### config.mk
export PLATFORM = ihp-sg13g2
export DESIGN_NAME = mult_div_sequencer
export DESIGN_NICKNAME = d
export VERILOG_FILES = /design/src/rtl/mult_div_pkg.sv /design/src/rtl/mult_div_sequencer.sv
export SDC_FILE = /design/constraint.sdc
export NUM_CORES = 1
export LEC_CHECK = 0
export BUFFER_PORTS_ARGS = -buffer_cell sg13g2_buf_4
export CAP_MARGIN = 30
export CORE_MARGIN = 25
export CORE_UTILIZATION = 55
export DETAILED_ROUTE_END_ITERATION = 8
export GPL_TIMING_DRIVEN = 0
export PLACE_DENSITY = 0.75
export SYNTH_ARGS = -nofsm -noshare
export SYNTH_HDL_FRONTEND = slang
export SYNTH_SLANG_ARGS = --single-unit
### constraint.sdc
create_clock -name clk -period 7.4 [get_ports clk]
set_input_delay 1.11 -clock clk [delete_from_list [all_inputs] [get_ports clk]]
set_output_delay 1.11 -clock clk [all_outputs]
set_load 0.01 [all_outputs]
### src/rtl/mult_div_pkg.sv
// Shared definitions for the MULT/DIV sequencer: opcode classes, FSM states
// and the iteration counter sizing helper.
package mult_div_pkg;

    localparam logic OP_MULT = 1'b0;
    localparam logic OP_DIV  = 1'b1;

    typedef enum logic [1:0] {
        S_IDLE = 2'd0,
        S_RUN  = 2'd1,
        S_FIX  = 2'd2,
        S_DONE = 2'd3
    } state_t;

    function automatic int unsigned cnt_width(input int unsigned width);
        return (width > 1) ? $clog2(width) : 1;
    endfunction

endpackage

### src/rtl/mult_div_sequencer.sv
// Multicycle MIPS MULT/DIV unit: radix-2 Booth multiply and restoring divide
// sharing one 2W+1-bit shift register and one W+1-bit adder/subtractor.
module mult_div_sequencer
    import mult_div_pkg::*;
#(
    parameter int unsigned WIDTH = 32
) (
    input  logic             clk,
    input  logic             reset,
    input  logic             start,
    input  logic             op,
    input  logic [WIDTH-1:0] a,
    input  logic [WIDTH-1:0] b,
    output logic             busy,
    output logic             done,
    output logic             div_zero,
    output logic [WIDTH-1:0] hi,
    output logic [WIDTH-1:0] lo
);

    localparam int unsigned     CNT_W    = cnt_width(WIDTH);
    localparam int unsigned     ACC_W    = 2 * WIDTH + 1;
    localparam logic [CNT_W-1:0] CNT_LAST = CNT_W'(WIDTH - 1);

    state_t             state_q, state_d;
    logic [CNT_W-1:0]   cnt_q, cnt_d;
    logic               op_q, op_d;
    logic [WIDTH-1:0]   opd_q, opd_d;     // multiplicand (MULT) or |divisor| (DIV)
    logic               rem_neg_q, rem_neg_d;
    logic               quo_neg_q, quo_neg_d;
    logic [ACC_W-1:0]   acc_q, acc_d;
    logic [WIDTH-1:0]   hi_q, hi_d, lo_q, lo_d;
    logic               busy_q, busy_d, done_q, done_d, dz_q, dz_d;

    logic [WIDTH:0]     alu_x, alu_y, alu_sum, div_rem_sh;
    logic               alu_sub;
    logic [WIDTH-1:0]   abs_a, abs_b;

    always_comb begin
        abs_a = a[WIDTH-1] ? -a : a;
        abs_b = b[WIDTH-1] ? -b : b;
    end

    // Booth works on the sign-extended upper half so that subtracting the most
    // negative multiplicand cannot overflow; DIV trial-subtracts from the
    // remainder after its left shift.
    always_comb begin
        div_rem_sh = acc_q[2*WIDTH-1:WIDTH-1];
        alu_x      = '0;
        alu_y      = '0;
        alu_sub    = 1'b0;
        if (op_q == OP_MULT) begin
            alu_x = {acc_q[ACC_W-1], acc_q[ACC_W-1:WIDTH+1]};
            alu_y = {opd_q[WIDTH-1], opd_q};
            case (acc_q[1:0])
                2'b01:   alu_sub = 1'b0;
                2'b10:   alu_sub = 1'b1;
                default: alu_y   = '0;
            endcase
        end else begin
            alu_x   = div_rem_sh;
            alu_y   = {1'b0, opd_q};
            alu_sub = 1'b1;
        end
        alu_sum = alu_x + (alu_y ^ {(WIDTH+1){alu_sub}}) + {{WIDTH{1'b0}}, alu_sub};
    end

    always_comb begin
        state_d   = state_q;
        cnt_d     = cnt_q;
        op_d      = op_q;
        opd_d     = opd_q;
        rem_neg_d = rem_neg_q;
        quo_neg_d = quo_neg_q;
        acc_d     = acc_q;
        hi_d      = hi_q;
        lo_d      = lo_q;
        dz_d      = 1'b0;
        case (state_q)
            S_IDLE: begin
                if (start) begin
                    op_d  = op;
                    cnt_d = '0;
                    if (op == OP_MULT) begin
                        opd_d   = a;
                        acc_d   = {{WIDTH{1'b0}}, b, 1'b0};
                        state_d = S_RUN;
                    end else if (b == '0) begin
                        dz_d    = 1'b1;
                        state_d = S_DONE;
                    end else begin
                        opd_d     = abs_b;
                        rem_neg_d = a[WIDTH-1];
                        quo_neg_d = a[WIDTH-1] ^ b[WIDTH-1];
                        acc_d     = {{(WIDTH+1){1'b0}}, abs_a};
                        state_d   = S_RUN;
                    end
                end
            end
            S_RUN: begin
                if (op_q == OP_MULT) begin
                    acc_d = {alu_sum, acc_q[WIDTH:1]};
                end else if (alu_sum[WIDTH]) begin
                    acc_d = {1'b0, div_rem_sh[WIDTH-1:0], acc_q[WIDTH-2:0], 1'b0};
                end else begin
                    acc_d = {1'b0, alu_sum[WIDTH-1:0], acc_q[WIDTH-2:0], 1'b1};
                end
                cnt_d = cnt_q + CNT_W'(1);
                if (cnt_q == CNT_LAST) begin
                    state_d = S_FIX;
                end
            end
            S_FIX: begin
                if (op_q == OP_MULT) begin
                    {hi_d, lo_d} = acc_q[ACC_W-1:1];
                end else begin
                    lo_d = quo_neg_q ? -acc_q[WIDTH-1:0] : acc_q[WIDTH-1:0];
                    hi_d = rem_neg_q ? -acc_q[2*WIDTH-1:WIDTH] : acc_q[2*WIDTH-1:WIDTH];
                end
                state_d = S_DONE;
            end
            S_DONE:  state_d = S_IDLE;
            default: state_d = S_IDLE;
        endcase
        busy_d = (state_d != S_IDLE);
        done_d = (state_d == S_DONE);
    end

    always_ff @(posedge clk) begin
        if (reset) begin
            state_q   <= S_IDLE;
            cnt_q     <= '0;
            op_q      <= OP_MULT;
            opd_q     <= '0;
            rem_neg_q <= 1'b0;
            quo_neg_q <= 1'b0;
            acc_q     <= '0;
            hi_q      <= '0;
            lo_q      <= '0;
            busy_q    <= 1'b0;
            done_q    <= 1'b0;
            dz_q      <= 1'b0;
        end else begin
            state_q   <= state_d;
            cnt_q     <= cnt_d;
            op_q      <= op_d;
            opd_q     <= opd_d;
            rem_neg_q <= rem_neg_d;
            quo_neg_q <= quo_neg_d;
            acc_q     <= acc_d;
            hi_q      <= hi_d;
            lo_q      <= lo_d;
            busy_q    <= busy_d;
            done_q    <= done_d;
            dz_q      <= dz_d;
        end
    end

    assign busy     = busy_q;
    assign done     = done_q;
    assign div_zero = dz_q;
    assign hi       = hi_q;
    assign lo       = lo_q;

endmodule

==> impl_metrics.ini, run 1 <==
[finish]
syn_to_final_growth_pct = 19.3
fin_area_mm2 = 0.0342
layout.filler_cells = 2732
seqCellArea_mm2 = 0.00852
layout-drive-gt1-share_pct = 8.85
antenna-diode-count = 0
multi_input_area_mm2 = 0.0170
layout.nets = 2825

[detailed_routing]
viasPerCell = 6.58
drc = 0
detailedRoute.firstPassIterationCount = 5
detail_route.iter0.violations = 1772
via_count = 18200
metal4_length_um = 12700
antenna_violating_nets_post_route = 0
drt-wirelength-per-cell_um = 32.1
metal3WireLength_um = 36500
top_layer_in_use = Metal5
route.layer.metal2.wl_um = 39400
finalWirelength_um = 88900

[synth]
ys_ff_latch = 174
synth.cell_area_mm2 = 0.0286
synthesized_netlist_cell_count = 2269
synth_area_leader_cell = sg13g2_dfrbpq_1
synth_top_cell_area_share_pct = 29.8
yosys-top-cells-area = sg13g2_dfrbpq_1 30%, sg13g2_a21oi_1 9.3%, sg13g2_o21ai_1 7.3%
postSynthAreaPerCell_um2 = 12.6
synth.cells.most_frequent = 295 x sg13g2_a21oi_1, 255 x sg13g2_nand2_1, 242 x sg13g2_buf_1
yosysWarnings = 1
most_used_dff_post_synth = sg13g2_dfrbpq_1
synth.distinct_cells = 34
synth.yosys.seq_area_share_pct = 29.8
synth.most_common_cell = sg13g2_a21oi_1

[clock_tree]
post_cts_resize_count = 0
clk_root_buffer_cell = sg13g2_buf_8
ctsLongestPathBuffers = 3
clk_latency_ns = 0.38
hold_buffers = 0
cts_num_sinks = 174
maximum_level_of_the_cts_h_tree = 5
clkTransAtPathRegs_ns = 0.03
post-cts-setup-buffers = 0
tritoncts_clock_tree = built
tritoncts.num_buffers = 49

[status]
run_status = finished, violations left
failing_checks = fanout limit

[worst_setup_path]
crit_family = buffers and inverters
critPathCaptureType = register
timing.critical_path.from_type = register
critical_path.max_stage_delay_ns = 0.31
cp_slowest_cell = sg13g2_buf_1
critical_path_buf_inv_count = 23
worst-setup-path-type = register to register
critPathRequiredTime_ns = 7.63
cp_data_arrival_time_ns = 5.28
path_max_fanout = 8
critPathMostFrequentCell = sg13g2_buf_1

[global_routing]
grt_max_degree = 17
globalRoute.totalOverflow = 0
grt_pass1_vias = 17000
grtUsageTotal_pct = 14.8
antenna_found_initial = 0
grt_pass1_wl_um = 130000

[timing]
fin_setup_tns_ns = 0
rsz0062_at_grt = false
finalMaxSlewViolations = 0
achievable-frequency_mhz = 198
setup_viol = 0
layout_worst_path_cycle_share_pct = 68.1
pins_over_their_fanout_limit = 1
clock_skew_ns = 0.0141
relSlewSlack_pct = 86.1
finalHoldViolCount = 0
period_needed_ns = 5.04
worstMarginPinSlew_ns = 0.349

[die]
core_mm2 = 0.0507
effective_utilization_at_floorplan_pct = 56.5
placement_rows = 59
chipHeight_um = 278
fp.dieArea_mm2 = 0.0774
die_w_um = 278
io_pins = 135
num_tap_cells = 0

[job]
max_cap_violations = 0

[power]
vdd_drop_max_uv = 3930
cellPowerDensity_mw_per_mm2 = 87.4
static-leakage-power_nw = 1210

[placement]
place_area_mm2 = 0.0326
dp_hpwl_um = 73700
place_congestion = 0.563
io_buffer_count = 108

[min_path]
hold_path_class = register to register
==> worst paths after layout <==
check / start / to / slack (ns) / cells past startpoint
hold reg to reg: lo[26]$_SDFFE_PP0P_ / lo[26]$_SDFFE_PP0P_ / 0.29 / 2
setup / recovery: op_q$_SDFFE_PP0P_ / lo[27]$_SDFFE_PP0P_ / 2.36 / 25
setup reg to reg: op_q$_SDFFE_PP0P_ / lo[27]$_SDFFE_PP0P_ / 2.36 / 25
hold / removal: lo[26]$_SDFFE_PP0P_ / lo[26]$_SDFFE_PP0P_ / 0.29 / 2
==> routing by layer <==
layer	global-route usage (%)	up-vias
Metal4	3.26	46
Metal2	36.1	8246
Metal3	21.8	1383
Metal1	-	8533
Metal5	0	-
==> final cells by class <==
| type | count | share of cell area, % |
|---|---|---|
| tie cells | 174 | 3.69 |
| clock buffers | 49 | 4.40 |
| repair buffers | 264 | 7.90 |
| flip-flops and latches | 174 | 24.9 |
| clock inverters | 14 | 0.223 |
| plain buffers | 320 | 8.10 |
| inverters | 66 | 1.06 |
| multi-input cells | 1708 | 49.7 |
==> flip-flops by register name (all words and copies together), names as in the netlist, 2 cells and up <==
signal / count
lo: 32
hi: 32
cnt_q: 5
acc_q: 65
state_q: 2
opd_q: 32
==> report_power, final <==
group	switching, mW	internal [mW]
Sequential	0.00796	1.33
Combinational	0.409	0.244
Clock	0.349	0.648
==> cells by family (layout without fill, tap and decap cells) <==
| kind of cell | count (synthesis) | in the layout | share of synthesized area [%] |
|---|---|---|---|
| buf+inv | 386 | 713 | 10.9 |
| compound gates | 653 | 653 | 22.1 |
| other cells | 1 | 174 | 0.0253 |
| flops | 174 | 174 | 29.8 |
| mux | 68 | 68 | 4.31 |
| xor+xnor | 194 | 194 | 9.83 |
| simple gates | 793 | 793 | 23.0 |
==> worst register-to-register path: stages, from the launching register on <==
cell and delay, ns:
sg13g2_dfrbpq_1 0.18, sg13g2_buf_2 0.10, sg13g2_buf_8 0.08, sg13g2_buf_1 0.22, sg13g2_buf_8 0.14, sg13g2_buf_1 0.24
sg13g2_buf_4 0.19, sg13g2_buf_1 0.23, sg13g2_buf_4 0.18, sg13g2_buf_1 0.23, sg13g2_buf_2 0.16, sg13g2_buf_1 0.18
sg13g2_buf_2 0.16, sg13g2_buf_1 0.18, sg13g2_buf_2 0.15, sg13g2_buf_1 0.25, sg13g2_buf_2 0.17, sg13g2_buf_1 0.21
sg13g2_buf_2 0.17, sg13g2_buf_1 0.21, sg13g2_buf_2 0.17, sg13g2_buf_1 0.27, sg13g2_buf_1 0.23, sg13g2_buf_1 0.31
sg13g2_a21oi_1 0.17, sg13g2_o21ai_1 0.12
==> cells in the final DEF, fill, tap and decap left out <==
cell	instances
sg13g2_a22oi_1	68
sg13g2_o21ai_1	229
sg13g2_or2_1	41
sg13g2_a21oi_1	295
sg13g2_inv_1	79
sg13g2_nor3_1	55
sg13g2_nand4_1	7
sg13g2_nor4_2	5
sg13g2_and3_1	6
sg13g2_nand3_1	40
sg13g2_buf_4	140
sg13g2_and4_1	1
sg13g2_or3_1	14
sg13g2_buf_16	16
sg13g2_nor3_2	2
sg13g2_buf_1	398
sg13g2_buf_8	42
sg13g2_buf_2	37
sg13g2_a21o_1	23
sg13g2_xor2_1	82
sg13g2_nand2b_1	40
sg13g2_nand3b_1	8
sg13g2_or4_1	10
sg13g2_nand2_1	255
sg13g2_nor2_2	2
sg13g2_nor2b_1	58
sg13g2_a221oi_1	38
sg13g2_nor4_1	6
sg13g2_mux2_1	68
sg13g2_and2_1	21
sg13g2_nor2_1	222
sg13g2_tiehi	174
sg13g2_dfrbpq_1	174
sg13g2_inv_2	1
sg13g2_xnor2_1	112
==> stage by stage <==
step                      hold slack, ns  instances  util [%]  power, mW  setup WS [ns]
after global placement             0.282       2550      62.0       1.93           3.80
after detailed placement           0.286       2706      64.2       1.98           2.59
after floorplan                    0.285       2442         -       1.78           4.34
final                              0.291       2769      67.4       2.99           2.36
after CTS                          0.294       2769      67.4       2.97           2.56
after global routing               0.311       2769      67.4       3.08           2.22
No activity file was read; power rests on OpenSTA's default activity.
==> inputs of run 2 (changes only) <==
--- a/config.mk
+++ b/config.mk
@@ -5,6 +5,7 @@
 export SDC_FILE = /design/constraint.sdc
 export NUM_CORES = 1
 export LEC_CHECK = 0
+export ABC_AREA = 1
 export BUFFER_PORTS_ARGS = -buffer_cell sg13g2_buf_4
 export CAP_MARGIN = 30
 export CORE_MARGIN = 25
==> constraint.sdc (replaced) <==
create_clock -name clk -period 4.75 [get_ports clk]
set_input_delay 0.7125 -clock clk [delete_from_list [all_inputs] [get_ports clk]]
set_output_delay 0.7125 -clock clk [all_outputs]
set_load 0.01 [all_outputs]
==> run 2 against run 1 <==
Against the previous run: largest cell class unchanged; the flow still finishes with violations (fanout limit); clock skew is 0.0016 ns lower; clock-buffer cell count stayed put; hold slack better by 0.013 ns; register-to-register slack worse by 1.9 ns; sequential cell count stayed put; combinational power is 39% higher; highest routed layer unchanged.
==> impl_metrics.ini, run 2 <==
[timing]
pins_over_their_fanout_limit = 1
relSlewSlack_pct = 84.0
layout_worst_path_cycle_share_pct = 91.9
worstMarginPinSlew_ns = 0.401
achievable-frequency_mhz = 229
period_needed_ns = 4.37
finalHoldViolCount = 0
fin_setup_tns_ns = 0
worst_hold_slack_ns = 0.305
clock_skew_ns = 0.0125
setup_viol = 0
finalMaxSlewViolations = 0
rsz0062_at_grt = false

[synth]
yosys-top-cells-area = sg13g2_dfrbpq_1 33%, sg13g2_a21oi_1 10%, sg13g2_nand2_1 9.4%
synth_top_cell_area_share_pct = 32.5
ys_ff_latch = 174
synthesized_netlist_cell_count = 2133
yosysWarnings = 1
synth.cells.most_frequent = 339 x sg13g2_nand2_1, 293 x sg13g2_a21oi_1, 266 x sg13g2_o21ai_1
synth.most_common_cell = sg13g2_nand2_1
synth.cell_area_mm2 = 0.0262
synth_area_leader_cell = sg13g2_dfrbpq_1
postSynthAreaPerCell_um2 = 12.3
most_used_dff_post_synth = sg13g2_dfrbpq_1
synth.yosys.seq_area_share_pct = 32.5
synth.distinct_cells = 34

[finish]
fin_area_mm2 = 0.0317
layout.cells.most_common_list = 339 x sg13g2_nand2_1, 293 x sg13g2_a21oi_1, 266 x sg13g2_o21ai_1, 245 x sg13g2_buf_1, 200 x sg13g2_nor2_1
seqCellArea_mm2 = 0.00852
syn_to_final_growth_pct = 20.9
layout.filler_cells = 2454
layout.nets = 2667
layout_commonest_cell = sg13g2_nand2_1
largest_register_ffs = 65
stdcell_count = 2611
regMostFlops = acc_q
multi_input_area_mm2 = 0.0142
layout-drive-gt1-share_pct = 14.2
antenna-diode-count = 0

[worst_setup_path]
timing.critical_path.from_type = input pin
path_max_fanout = 8
critPathCaptureType = register
cp_slowest_cell = sg13g2_nor3_2
critPathMostFrequentCell = sg13g2_nor2_2
critical_path.max_stage_delay_ns = 0.19
critPathRequiredTime_ns = 5.00
worst-setup-path-type = input pin to register
cp_data_arrival_time_ns = 4.62

[global_routing]
grt_max_degree = 17
globalRoute.totalOverflow = 0
grt_pass1_wl_um = 115000
antenna_found_initial = 0
grtUsageTotal_pct = 14.1
grt_pass1_vias = 15800

[detailed_routing]
drc = 0
antenna_violating_nets_post_route = 0
viasPerCell = 6.28
drt-wirelength-per-cell_um = 30.0
detail_route.iter0.violations = 1505
via_count = 16400
detailedRoute.firstPassIterationCount = 5
finalWirelength_um = 78300

[placement]
io_buffer_count = 121
place_congestion = 0.555
place_area_mm2 = 0.0301
dp_hpwl_um = 64400
dp.cells = 2548

[min_path]
hold_path_class = register to register

[power]
static-leakage-power_nw = 1130
vdd_drop_max_uv = 4130
cellPowerDensity_mw_per_mm2 = 144
power.total_mw = 4.55

[clock_tree]
ctsLongestPathBuffers = 3
hold_buffers = 0
clk_latency_ns = 0.38
cts_num_sinks = 174
maximum_level_of_the_cts_h_tree = 5
clk_root_buffer_cell = sg13g2_buf_8
tritoncts_clock_tree = built
tritoncts.num_buffers = 49
clkTransAtPathRegs_ns = 0.03

[status]
failing_checks = fanout limit
run_status = finished, violations left

[die]
placement_rows = 57
core_mm2 = 0.0468
chipHeight_um = 268
num_tap_cells = 0
die_w_um = 268
effective_utilization_at_floorplan_pct = 55.9
io_pins = 135
fp.dieArea_mm2 = 0.0720

[job]
max_cap_violations = 0
-- run 2: cell count changes after synthesis, sizes merged, moves of 40 or more --
cell | before | now
inv | 66 | 202
buf | 320 | 190
nand2 | 255 | 373
xnor2 | 112 | 27
mux2 | 68 | 0
xor2 | 82 | 19
nor3 | 57 | 103
or2 | 41 | 1
-- run 2: cell families after synthesis --
group,Yosys count,share of synthesized area (%)
and+or+nand+nor,875,27.9
AOI/OAI and AO/OA,645,23.6
buffers and inverters,392,13.4
DFF,174,32.5
xor gates and xnor gates,46,2.55
other,1,0.0277
-- run 2: through the flow --
| stage | util (%) | setup WS, ns |
|---|---|---|
| 2_1_floorplan | - | 1.11 |
| 5_1_grt | 67.6 | 0.0667 |
| 6_report | 67.6 | 0.383 |
| 4_1_cts | 67.6 | 0.301 |
| 3_3_place_gp | 62.4 | 0.643 |
| 3_5_place_dp | 64.2 | -0.0744 |
-- run 2: layout make-up --
class | instances | area share, %
Tie cell | 174 | 3.99
Sequential cell | 174 | 26.9
Multi-Input combinational cell | 1566 | 44.7
Inverter | 202 | 3.68
Clock buffer | 49 | 4.75
Clock inverter | 14 | 0.241
Timing Repair Buffer | 242 | 8.33
Buffer | 190 | 7.41
-- run 2: worst max-delay path: cells and delay by family --
family | cells | cell delay [ns]
and+or+nand+nor | 23 | 2.43
AOI/OAI and AO/OA | 1 | 0.10
buffers and inverters | 17 | 1.34
-- run 2: layer usage --
layer	GRT usage, %	up-vias	routed length (um)
Metal1	-	7940	-
Metal2	31.0	7479	33000
Metal3	24.1	930	37000
Metal4	1.76	55	7450
Metal5	0.376	-	890
-- run 2: where the power goes --
part | switching, mW | internal [mW]
Clock | 0.526 | 1.01
Sequential | 0.0272 | 2.08
Combinational | 0.585 | 0.322
Total | 1.14 | 3.41
-- run 2: worst paths after layout --
| check | startpoint | endpoint | slack [ns] | cells after the start |
|---|---|---|---|---|
| setup / recovery | b[2] | acc_q[22]$_SDFFE_PP0P_ | 0.38 | 41 |
| hold / removal | hi[16]$_SDFFE_PP0P_ | hi[16]$_SDFFE_PP0P_ | 0.30 | 2 |
| setup reg to reg | op_q$_SDFFE_PP0P_ | acc_q[0]$_SDFFE_PP0P_ | 0.46 | 39 |
| hold reg to reg | hi[16]$_SDFFE_PP0P_ | hi[16]$_SDFFE_PP0P_ | 0.30 | 2 |
-- run 2: timing repair --
item,4_1_cts,5_1_grt
gates resized for setup,0,3
endpoints found under the setup margin,0,15
setup buffers,0,0
==> inputs of run 3 (changes only) <==
--- a/config.mk
+++ b/config.mk
@@ -8,6 +8,7 @@
 export ABC_AREA = 1
 export BUFFER_PORTS_ARGS = -buffer_cell sg13g2_buf_4
 export CAP_MARGIN = 30
+export CORE_ASPECT_RATIO = 1.2
 export CORE_MARGIN = 25
 export CORE_UTILIZATION = 55
 export DETAILED_ROUTE_END_ITERATION = 8
==> run 3 against run 2 <==
Against the previous run: the run still ends with fanout limit unresolved; via count is 2.4% higher; critical endpoint is now acc_q[3]$_SDFFE_PP0P_; sequential cell count is the same; cell count stayed put; sequential power about the same; clock skew is 0.0035 ns lower; routed wire length is 3.4% higher; global-route usage is 0.40 points higher.
==> impl_metrics.ini, run 3 (same netlist as run 2, synthesis figures left out) <==
[placement]
place_area_mm2 = 0.0301
place_congestion = 0.559
dp_hpwl_um = 67500
io_buffer_count = 121

[detailed_routing]
drc = 0
detailedRoute.firstPassIterationCount = 5
drt-wirelength-per-cell_um = 31.0
route.layer.metal2.wl_um = 36200
antenna_violating_nets_post_route = 0
detail_route.iter0.violations = 1581
metal4_length_um = 11000
via_count = 16800
finalWirelength_um = 80900
metal3WireLength_um = 33400
viasPerCell = 6.43

[clock_tree]
clk_root_buffer_cell = sg13g2_buf_8
clkTransAtPathRegs_ns = 0.03
post_cts_resize_count = 0
maximum_level_of_the_cts_h_tree = 5
clk_latency_ns = 0.38
ctsLongestPathBuffers = 3
hold_buffers = 0
tritoncts_clock_tree = built
cts_num_sinks = 174
post-cts-setup-buffers = 0
tritoncts.num_buffers = 49

[finish]
antenna-diode-count = 0
layout_commonest_cell = sg13g2_nand2_1
syn_to_final_growth_pct = 20.9
layout.nets = 2667
largest_register_ffs = 65
finalCoreUtilization_pct = 68.0
regMostFlops = acc_q
layout.cells.most_common_list = 339 x sg13g2_nand2_1, 293 x sg13g2_a21oi_1, 266 x sg13g2_o21ai_1, 248 x sg13g2_buf_1, 200 x sg13g2_nor2_1
layout-drive-gt1-share_pct = 14.1
fin_area_mm2 = 0.0317

[worst_setup_path]
path_max_fanout = 8
crit_family = simple AND/OR/NAND/NOR gates
cp_slowest_cell = sg13g2_nor3_2
cp_data_arrival_time_ns = 4.74
critical_path_buf_inv_count = 17
crit-reg2reg-capture = lo[30]$_SDFFE_PP0P_
critical_path.max_stage_delay_ns = 0.23
critPathCaptureType = register
reg2reg_slack_ns = 0.45
critPathMostFrequentCell = sg13g2_nor2_2
timing.critical_path.from_type = input pin
critical_path.reg2reg.startpoint = op_q$_SDFFE_PP0P_
critPathRequiredTime_ns = 5.01
worst-r2r-cell-count = 22
worst-setup-path-type = input pin to register

[timing]
worstMarginPinSlew_ns = 0.392
rsz0062_at_grt = false
pins_over_their_fanout_limit = 1
fin_setup_tns_ns = 0
finalMaxSlewViolations = 0
achievable-frequency_mhz = 223
period_needed_ns = 4.48
finalHoldViolCount = 0
setup_viol = 0
clock_skew_ns = 0.00902
relSlewSlack_pct = 84.4
layout_worst_path_cycle_share_pct = 94.3

[min_path]
hold_start = hi[15]$_SDFFE_PP0P_
hold_end = hi[15]$_SDFFE_PP0P_
worst_hold_path.num_cells = 2
hold_path_class = register to register

[die]
io_pins = 135
fp.dieArea_mm2 = 0.0721
chipHeight_um = 289
placement_rows = 62
die_w_um = 249
effective_utilization_at_floorplan_pct = 56.3
num_tap_cells = 0
core_mm2 = 0.0466

[power]
static-leakage-power_nw = 1100
cellPowerDensity_mw_per_mm2 = 143
vdd_drop_max_uv = 2950

[job]
max_cap_violations = 0

[global_routing]
antenna_found_initial = 0
grt_pass1_wl_um = 117000
globalRoute.totalOverflow = 0
grtUsageTotal_pct = 14.5
grt_pass1_vias = 15500
grt_max_degree = 17

[status]
failing_checks = fanout limit
run_status = finished, violations left
-- run 3: metal layers --
metal | global-route usage (%) | up-vias | share of wire, %
Metal1 | - | 7926 | -
Metal2 | 35.0 | 7687 | 45
Metal3 | 21.7 | 1149 | 41
Metal4 | 2.92 | 30 | 14
Metal5 | 0.00481 | - | 0.40
-- run 3: worst min-delay path: stages (launching register included) --
cell and delay, ns:
sg13g2_dfrbpq_1 0.17, sg13g2_nand2_1 0.04, sg13g2_a21oi_1 0.05
-- run 3: area by class of cell --
class | instances | area (um^2)
inverters | 202 | 1170
clock buffers | 49 | 1500
flip-flops and latches | 174 | 8520
plain buffers | 190 | 2350
repair buffers | 242 | 2630
tie cells | 174 | 1260
multi-input cells | 1566 | 14200
clock inverters | 14 | 76.2
fillers | 2521 | 14900
-- run 3: worst max-delay path by stage --
| stage | cells after the start | endpoint | slack (ns) | startpoint |
|---|---|---|---|---|
| 6_report | 41 | acc_q[3]$_SDFFE_PP0P_ | 0.27 | b[2] |
| 5_1_grt | 41 | acc_q[29]$_SDFFE_PP0P_ | 0.05 | b[2] |
| 4_1_cts | 41 | acc_q[29]$_SDFFE_PP0P_ | 0.40 | b[2] |
| 3_3_place_gp | 39 | acc_q[54]$_SDFFE_PP0P_ | 0.53 | b[2] |
| 3_5_place_dp | 41 | acc_q[3]$_SDFFE_PP0P_ | 0.0007 | b[2] |
| 2_1_floorplan | 38 | acc_q[57]$_SDFFE_PP0P_ | 1.11 | b[1] |
-- run 3: stage by stage --
step	setup slack [ns]	total power, mW	hold WS, ns	cells
after floorplan	1.11	2.72	0.277	2306
after global placement	0.534	2.94	0.291	2427
after detailed placement	0.000689	2.99	0.298	2548
after CTS	0.400	4.52	0.307	2611
after global routing	0.0540	4.69	0.324	2611
final	0.272	4.54	0.303	2611
-- run 3: power by group --
group | internal [mW] | switching, mW
Sequential | 2.08 | 0.0270
Combinational | 0.322 | 0.583
Clock | 1.01 | 0.524
